## config.mk

```make
export PLATFORM = asap7
export DESIGN_NAME = uart_rx
export DESIGN_NICKNAME = d
export VERILOG_FILES = /design/src/rtl/uart_pkg.sv /design/src/rtl/uart_tick_gen.sv /design/src/rtl/uart_rx.sv
export SDC_FILE = /design/constraint.sdc
export NUM_CORES = 1
export LEC_CHECK = 0
export BUFFER_PORTS_ARGS = -buffer_cell BUFx2_ASAP7_75t_R
export CORE_MARGIN = 3
export CORE_UTILIZATION = 45
export CORNER = TC
export DETAILED_ROUTE_END_ITERATION = 8
export SLEW_MARGIN = 20
export SYNTH_ARGS = -nofsm -noshare
export SYNTH_HDL_FRONTEND = slang
export SYNTH_SLANG_ARGS = --single-unit
```

## constraint.sdc

```tcl
# times in ps, capacitances in fF
create_clock -name clk -period 426 [get_ports clk]
set_input_delay 0 -clock clk [delete_from_list [all_inputs] [get_ports clk]]
set_output_delay 0 -clock clk [all_outputs]
set_load 1 [all_outputs]
```

## src/rtl/uart_pkg.sv

```systemverilog
// Shared UART definitions: receiver state encoding and the baud divider calculation
// used by both the receive and transmit sides.
package uart_pkg;

  typedef enum logic [2:0] {IDLE, START, DATA, STOP, BREAK} rx_state_t;

  // Clocks per oversample tick, rounded to nearest.
  function automatic int unsigned baud_div(input int unsigned clk_hz,
                                           input int unsigned baud,
                                           input int unsigned os);
    return (clk_hz + (baud * os) / 2) / (baud * os);
  endfunction

endpackage

```

## src/rtl/uart_tick_gen.sv

```systemverilog
// Oversample tick generator: counts 0..DIV-1 and pulses tick on DIV-1.
// A synchronous clear holds the counter at 0 so the tick phase can be aligned to an event.
module uart_tick_gen #(
  parameter int unsigned DIV = 10
) (
  input  logic clk,
  input  logic rst_n,
  input  logic clr,
  output logic tick
);

  localparam int W = (DIV > 1) ? $clog2(DIV) : 1;

  logic [W-1:0] cnt_q, cnt_d;

  always_comb begin
    cnt_d = cnt_q;
    tick  = 1'b0;
    if (clr) begin
      cnt_d = '0;
    end else if (cnt_q == W'(DIV - 1)) begin
      cnt_d = '0;
      tick  = 1'b1;
    end else begin
      cnt_d = cnt_q + 1'b1;
    end
  end

  always_ff @(posedge clk or negedge rst_n) begin
    if (!rst_n) cnt_q <= '0;
    else        cnt_q <= cnt_d;
  end

endmodule

```

## src/rtl/uart_rx.sv

```systemverilog
// 8N1 UART receiver: synchronized, oversampled, 3-sample majority vote per bit,
// one-entry holding register with valid/ack handshake, framing-error and overrun flags.
module uart_rx
  import uart_pkg::*;
#(
  parameter int unsigned CLK_HZ     = 100_000_000,
  parameter int unsigned BAUD       = 115_200,
  parameter int unsigned OVERSAMPLE = 16
) (
  input  logic       clk,
  input  logic       rst_n,
  input  logic       RxD,
  output logic [7:0] rx_data,
  output logic       rx_valid,
  input  logic       rx_ack,
  output logic       frame_err,
  output logic       overrun
);

  localparam int unsigned DIV = baud_div(CLK_HZ, BAUD, OVERSAMPLE);
  localparam int SW = $clog2(OVERSAMPLE);
  localparam logic [SW-1:0] S_LO  = SW'(OVERSAMPLE / 2 - 1);
  localparam logic [SW-1:0] S_MID = SW'(OVERSAMPLE / 2);
  localparam logic [SW-1:0] S_HI  = SW'(OVERSAMPLE / 2 + 1);
  localparam logic [SW-1:0] S_END = SW'(OVERSAMPLE - 1);

  logic          rxd_meta_q, rxd_sync_q;
  logic [1:0]    settle_q, settle_d;
  logic          line_high_q, line_high_d;
  rx_state_t     state_q, state_d;
  logic [SW-1:0] samp_cnt_q, samp_cnt_d;
  logic [1:0]    votes_q, votes_d;
  logic          bit_q, bit_d;
  logic [2:0]    bit_idx_q, bit_idx_d;
  logic [7:0]    shift_q, shift_d;
  logic [7:0]    rx_data_q, rx_data_d;
  logic          rx_valid_q, rx_valid_d;
  logic          frame_err_q, frame_err_d;
  logic          overrun_q, overrun_d;

  logic tick, maj, start_edge, byte_done, ack_eff;

  uart_tick_gen #(.DIV(DIV)) u_tick (
    .clk   (clk),
    .rst_n (rst_n),
    .clr   ((state_q == IDLE) || (state_q == BREAK)),
    .tick  (tick)
  );

  // The synchronizer resets high, so it is only trusted once two real samples have
  // passed; this keeps a line that is low at reset release from looking like a start edge.
  assign settle_d    = {settle_q[0], 1'b1};
  assign line_high_d = settle_q[1] & rxd_sync_q;
  assign start_edge  = line_high_q & ~rxd_sync_q;

  assign maj     = (votes_q[0] & votes_q[1]) | (rxd_sync_q & (votes_q[0] | votes_q[1]));
  assign ack_eff = rx_ack & rx_valid_q;

  always_comb begin
    state_d     = state_q;
    samp_cnt_d  = samp_cnt_q;
    votes_d     = votes_q;
    bit_d       = bit_q;
    bit_idx_d   = bit_idx_q;
    shift_d     = shift_q;
    byte_done   = 1'b0;
    frame_err_d = 1'b0;

    if (tick) begin
      samp_cnt_d = (samp_cnt_q == S_END) ? '0 : samp_cnt_q + 1'b1;
      if (samp_cnt_q == S_LO)  votes_d[0] = rxd_sync_q;
      if (samp_cnt_q == S_MID) votes_d[1] = rxd_sync_q;
      if (samp_cnt_q == S_HI)  bit_d      = maj;
    end

    case (state_q)
      IDLE: begin
        samp_cnt_d = '0;
        bit_idx_d  = '0;
        if (start_edge) state_d = START;
      end
      START: begin
        if (tick && samp_cnt_q == S_HI && maj) state_d = IDLE;
        else if (tick && samp_cnt_q == S_END)  state_d = DATA;
      end
      DATA: begin
        if (tick && samp_cnt_q == S_END) begin
          shift_d   = {bit_q, shift_q[7:1]};
          bit_idx_d = bit_idx_q + 3'd1;
          if (bit_idx_q == 3'd7) state_d = STOP;
        end
      end
      STOP: begin
        // Decide at mid-bit so the next start edge is seen with half a bit of margin.
        if (tick && samp_cnt_q == S_HI) begin
          if (maj) begin
            byte_done = 1'b1;
            state_d   = IDLE;
          end else begin
            frame_err_d = 1'b1;
            state_d     = BREAK;
          end
        end
      end
      BREAK: begin
        samp_cnt_d = '0;
        if (rxd_sync_q) state_d = IDLE;
      end
      default: state_d = IDLE;
    endcase
  end

  // An ack in the same cycle as a new byte frees the register for that byte.
  always_comb begin
    rx_data_d  = rx_data_q;
    rx_valid_d = rx_valid_q;
    overrun_d  = overrun_q;
    if (ack_eff) begin
      rx_valid_d = 1'b0;
      overrun_d  = 1'b0;
    end
    if (byte_done) begin
      if (!rx_valid_q || ack_eff) begin
        rx_data_d  = shift_q;
        rx_valid_d = 1'b1;
      end else begin
        overrun_d = 1'b1;
      end
    end
  end

  always_ff @(posedge clk or negedge rst_n) begin
    if (!rst_n) begin
      rxd_meta_q  <= 1'b1;
      rxd_sync_q  <= 1'b1;
      settle_q    <= '0;
      line_high_q <= 1'b0;
      state_q     <= IDLE;
      samp_cnt_q  <= '0;
      votes_q     <= '0;
      bit_q       <= 1'b0;
      bit_idx_q   <= '0;
      shift_q     <= '0;
      rx_data_q   <= 8'h00;
      rx_valid_q  <= 1'b0;
      frame_err_q <= 1'b0;
      overrun_q   <= 1'b0;
    end else begin
      rxd_meta_q  <= RxD;
      rxd_sync_q  <= rxd_meta_q;
      settle_q    <= settle_d;
      line_high_q <= line_high_d;
      state_q     <= state_d;
      samp_cnt_q  <= samp_cnt_d;
      votes_q     <= votes_d;
      bit_q       <= bit_d;
      bit_idx_q   <= bit_idx_d;
      shift_q     <= shift_d;
      rx_data_q   <= rx_data_d;
      rx_valid_q  <= rx_valid_d;
      frame_err_q <= frame_err_d;
      overrun_q   <= overrun_d;
    end
  end

  assign rx_data   = rx_data_q;
  assign rx_valid  = rx_valid_q;
  assign frame_err = frame_err_q;
  assign overrun   = overrun_q;

endmodule

```

# Word level (Yosys, flattened, before mapping)
# Cells that the tools add are included.
# totals
register_bits	43
out_inout_bits	11
word_cells	90
# op_classes
n_addsub	3
eq_ne	16
muxes	30
bitwise_logic	8
n_reduce_logical	17
# ops
op	count
$mux 3	9
$pmux 3 s5	1
$mux 1	14
$eq 4x4->1 const B	3
$mux 4	3
$mux 6	2
$reduce_and 2->1	6
$ne 2x2->1 const B	5
$add 6x1->6 const B	1
$eq 3x2->1 const B	2
$eq 3x3->1 const B	2
$eq 6x6->1 const B	1
$pmux 3 s2	1
$reduce_and 6->1	1
$and 1x1->1	5
$add 4x1->4 const B	1
$eq 4x3->1 const B	1
$reduce_bool 2->1	2
$add 3x1->3 const B	1
$eq 3x1->1 const B	1
$logic_and 1x1->1	3
$logic_not 3->1	1
$ne 3x3->1 const B	1
$logic_or 1x1->1	2
other kinds (4)	5

# Logic depth before layout (Yosys ltp)
# logic_depth
word_depth	7
ltp_mapped	7
mapped_depth_nobuf	5

# Hierarchy
# A second synthesis with hierarchy kept.
# unflattened
hier_cells	197
hier_area_um2	30.633
# by_module_without_submodules
module	n_inst	cells_per_inst	area_each_um2
uart_rx	1	170	26.361
uart_tick_gen	1	27	4.272

# Least setup slack after synthesis
# No wires, ideal clock.
# synth_path
kind	reg-to-reg
start	register state_q[0]
end	register rx_data_q[0], in the netlist rx_data[0]
setup_time_ps	26.4
arrival_time_ps	284.7
slack_ps	114.8
stages_incl_launch_ff	7
path_buffers	1
path_cell_list	DFFASRHQNx1 > AND2x4 > OR5x1 > BUFx6f > OR5x2 > AND2x2 > AOI21x1
# synth_between
elab_chain_cells	7
# synth_lines
element	line	source
start: declaration	uart_rx.sv:30	rx_state_t state_q, state_d;
start signal: assignment	uart_rx.sv:153	state_q <= state_d;
$eq 3x3->1 or $logic_not 3->1 (tied branches)	uart_rx.sv:46	.clr ((state_q == IDLE) || (state_q == BREAK)),
$logic_or 1x1->1	uart_rx.sv:46	
$mux 1	uart_tick_gen.sv:19	if (clr) begin
$logic_and 1x1->1	uart_rx.sv:95	if (tick && samp_cnt_q == S_HI) begin
$mux 1	uart_rx.sv:95	
$mux 1 (*)	uart_rx.sv:76	case (state_q)
$reduce_and 2->1 (no source line) (*)	n/a	
end signal: assignment	uart_rx.sv:159	rx_data_q <= rx_data_d;
end: declaration	uart_rx.sv:36	logic [7:0] rx_data_q, rx_data_d;
# Mark *: on every way between the ends. The rest lies on a longest branch, timed or not.
# A chain may end at the register's enable or synchronous reset.

# Worst setup path in the final report
# layout_path
start	register state_q[1]
end	register rx_data_q[4], in the netlist rx_data[4]
# The elaborated chain is that of the path after synthesis.

==> flow_summary.toml <==
[pwr]
intPower_mw = 0.167
seqPwrFrac_pct = 42.5
power_density_mw_per_mm2 = 7270
ir_worst_vdd_v = 0.00170
p_leak_nw = 25.6
switching_share_pct = 37.5
power.switching_mw = 0.100
p_clk_share_pct = 24.8
combPwrFrac_pct = 32.7

[logic_synthesis]
synth_area_per_cell_um2 = 0.156
ys_warn_count = 1
synth_top_area_share_pct = 53.0
synth_top_area_cell = "DFFASRHQNx1"
synth_cells = 197
seq_area_frac_synth_pct = 53.0
ys_types = 31
yosys-top-cells-area = "DFFASRHQNx1, AOI21x1, AND2x2, INVx1, NAND2x1"
synth_seq_cells = 43
syn-cell-area_um2 = 30.8
synth_ff_type = "DFFASRHQNx1"
async_flop_share_pct = 100

[critical_path]
worstPathMaxFanout = 11
slowest_delay_ps = 94
crit_chain = "AND2x4 > OR5x1 > OR5x2 > AND2x2 > AOI21x1"
startpoint = "state_q[1]"
critPathLaunchType = "flip-flop"
worstReg2RegStart = "state_q[1]"
required_ps = 462
crit_path_end_kind = "flip-flop"
crit_type = "flip-flop to flip-flop"
crit_slowest_cell = "DFFASRHQNx1"
arrival_ps = 380

[global_route]
grt.total_usage_pct = 3.31
grt_max_degree = 42
grt_pass1_vias = 1828
grt.overflow.total = 0
grt_pass1_wl_um = 901

[drt]
drt_wl_total_um = 531
wl_m2_um = 245
m4WireLength_um = 28
remaining_drc_errors = 0
wire_per_inst_um = 1.61
dr.pass1.iters = 2
drtAntennaViolNets = 0
wl_m3_um = 246
via_per_inst = 5.86
vias = 1934
drt_iter0_markers = 62

[cts]
clk_latency_ps = 55
path_clk_slew_ps = 36
cts-root-buf = "BUFx2"
cts_sinks = 43
h-tree-depth = 2
cts_setup_buffers = 0
tritoncts = "built"
cts.path.max_buffers = 2
cts_made_buffers = 5

[placement]
dp_slack_ps = 82.7
port_buffers = 14
dpl.hpwl_um = 376
gp_congestion = 0.510
place_area_um2 = 34.9
dp_cells = 308

[floorplanning]
io_pins = 15
row_count = 29
initial_core_util_pct = 47.9
die_w_um = 14.3
die_y_um = 14.3
core_area_um2 = 64.3
dieArea_um2 = 204

[cells_and_area]
drive_above_1_share_pct = 32.0
design_area_um2 = 36.8
finalNonFillerCells = 330
nNetsFinal = 276
syn2layout_area_growth_pct = 19.4
diodes = 0

[worst_hold_path]
hp-class = "input port to flip-flop"
holdCritStartpoint = "RxD"

[timing]
finalCritPeriodShare_pct = 80.8
fin_worst_skew_ps = 5.83
hold_viol = 0
rsz0062_at_grt = "no"
worst_slew_margin_rel_pct = 43.3
max_freq_mhz = 2910
tns_ps = 0
setup_violations = 0
tightest_slew_ps = 181
worst_slack_ps = 82.0
min_period_ps = 344
drv_slew = 0

[job]
max-cap-violations = 0

[status]
outcome = "finished, final reports clean"
## cell usage after synthesis, types with 3 or more instances
library cell	instances
NOR2x1	5
AOI21x1	19
DFFASRHQNx1	43
OR2x2	6
AND3x1	10
OR4x1	7
AOI211x1	3
NAND2x1	12
INVx1	24
OR3x1	9
OAI21x1	4
OA21x2	6
AND2x2	24
## power by group through the flow
stage / clock [mW] / combinational [mW] / sequential [mW]
floorplan: 0 / 0.0816 / 0.111
global placement: 0 / 0.0851 / 0.116
detailed placement: 0 / 0.0849 / 0.116
CTS: 0.0674 / 0.0873 / 0.113
global route: 0.0708 / 0.0920 / 0.115
finish: 0.0662 / 0.0874 / 0.113
## cells in the final DEF, fill, tap and decap left out, types with 5 or more instances in the layout
cell type and count:
AND2x2 24, AND3x1 10, AOI21x1 19, BUFx2 34, DFFASRHQNx1 43, INVx1 24, NAND2x1 12, NOR2x1 5
OA21x2 6, OR2x2 6, OR3x1 9, OR4x1 7, TIEHIx1 44
## metrics by stage
step                util (%)  total power [mW]  hold WS [ps]
CTS                     57.2             0.268          5.25
detailed placement      54.3             0.201          5.57
finish                  57.2             0.267          9.39
floorplan                  -             0.193         -26.7
global route            57.2             0.277          4.82
global placement        54.3             0.201          5.56
## routing by layer
| layer | track usage (%) | part of all wire [%] |
|---|---|---|
| M5 | 0.904 | 2.1 |
| M4 | 1.16 | 5.3 |
| M3 | 6.00 | 46 |
| M2 | 8.01 | 46 |
| M6 | 0 | 0 |
| M7 | 0 | 0 |
## worst paths after layout
path,to,slack (ps),cells after the start
min in group asynchronous,rxd_meta_q,12,6
hold reg to reg,rxd_sync_q,46,1
hold / removal,rxd_meta_q,9,5
setup reg to reg,rx_data[4],82,5
max in group asynchronous,rx_data[5],328,6
setup / recovery,rx_data[4],82,5
## cell type report
type / count / area [um^2]
Tie cell: 44 / 1.92
Fill cell: 348 / 27.5
Inverter: 24 / 1.05
Sequential cell: 43 / 16.3
Clock buffer: 7 / 0.744
Tap cell: 58 / 1.69
Timing Repair Buffer: 29 / 2.11
Multi-Input combinational cell: 125 / 12.9
## worst max-delay path, delay by kind of cell, from the launching register on
kind             cells  cell delay (ps)
flip-flops           1               94
AO/OA/AOI/OAI        1               12
AND/OR/NAND/NOR      4              217
## logic make-up (layout without fill, tap and decap cells)
logic type / count (synthesis) / in the layout / share of synthesized area (%)
buffers and inverters: 28 / 60 / 4.88
other: 1 / 44 / 0.142
AND/OR/NAND/NOR: 83 / 83 / 25.6
adder cells (fa/ha/maj): 1 / 1 / 0.426
flip-flops: 43 / 43 / 53.0
XOR/XNOR: 3 / 3 / 1.56
AO/OA/AOI/OAI: 38 / 38 / 14.4
## sequential cells by signal, summed over array words and instances (netlist names)
name	cells
rxd_sync_q	1
u_tick.cnt_q	6
line_high_q	1
rxd_meta_q	1
settle_q	2
state_q	3
bit_idx_q	3
rx_data	8
overrun	1
votes_q	2
samp_cnt_q	4
bit_q	1
rx_valid	1
frame_err	1
shift_q	8
## repair_timing
| action | 4_1_cts | 5_1_grt |
|---|---|---|
| hold endpoints to repair | 44 | 0 |
| resized for setup | 0 | 0 |
| hold buffers | 15 | 0 |
Note: power is estimated with default switching activity, not from simulation.
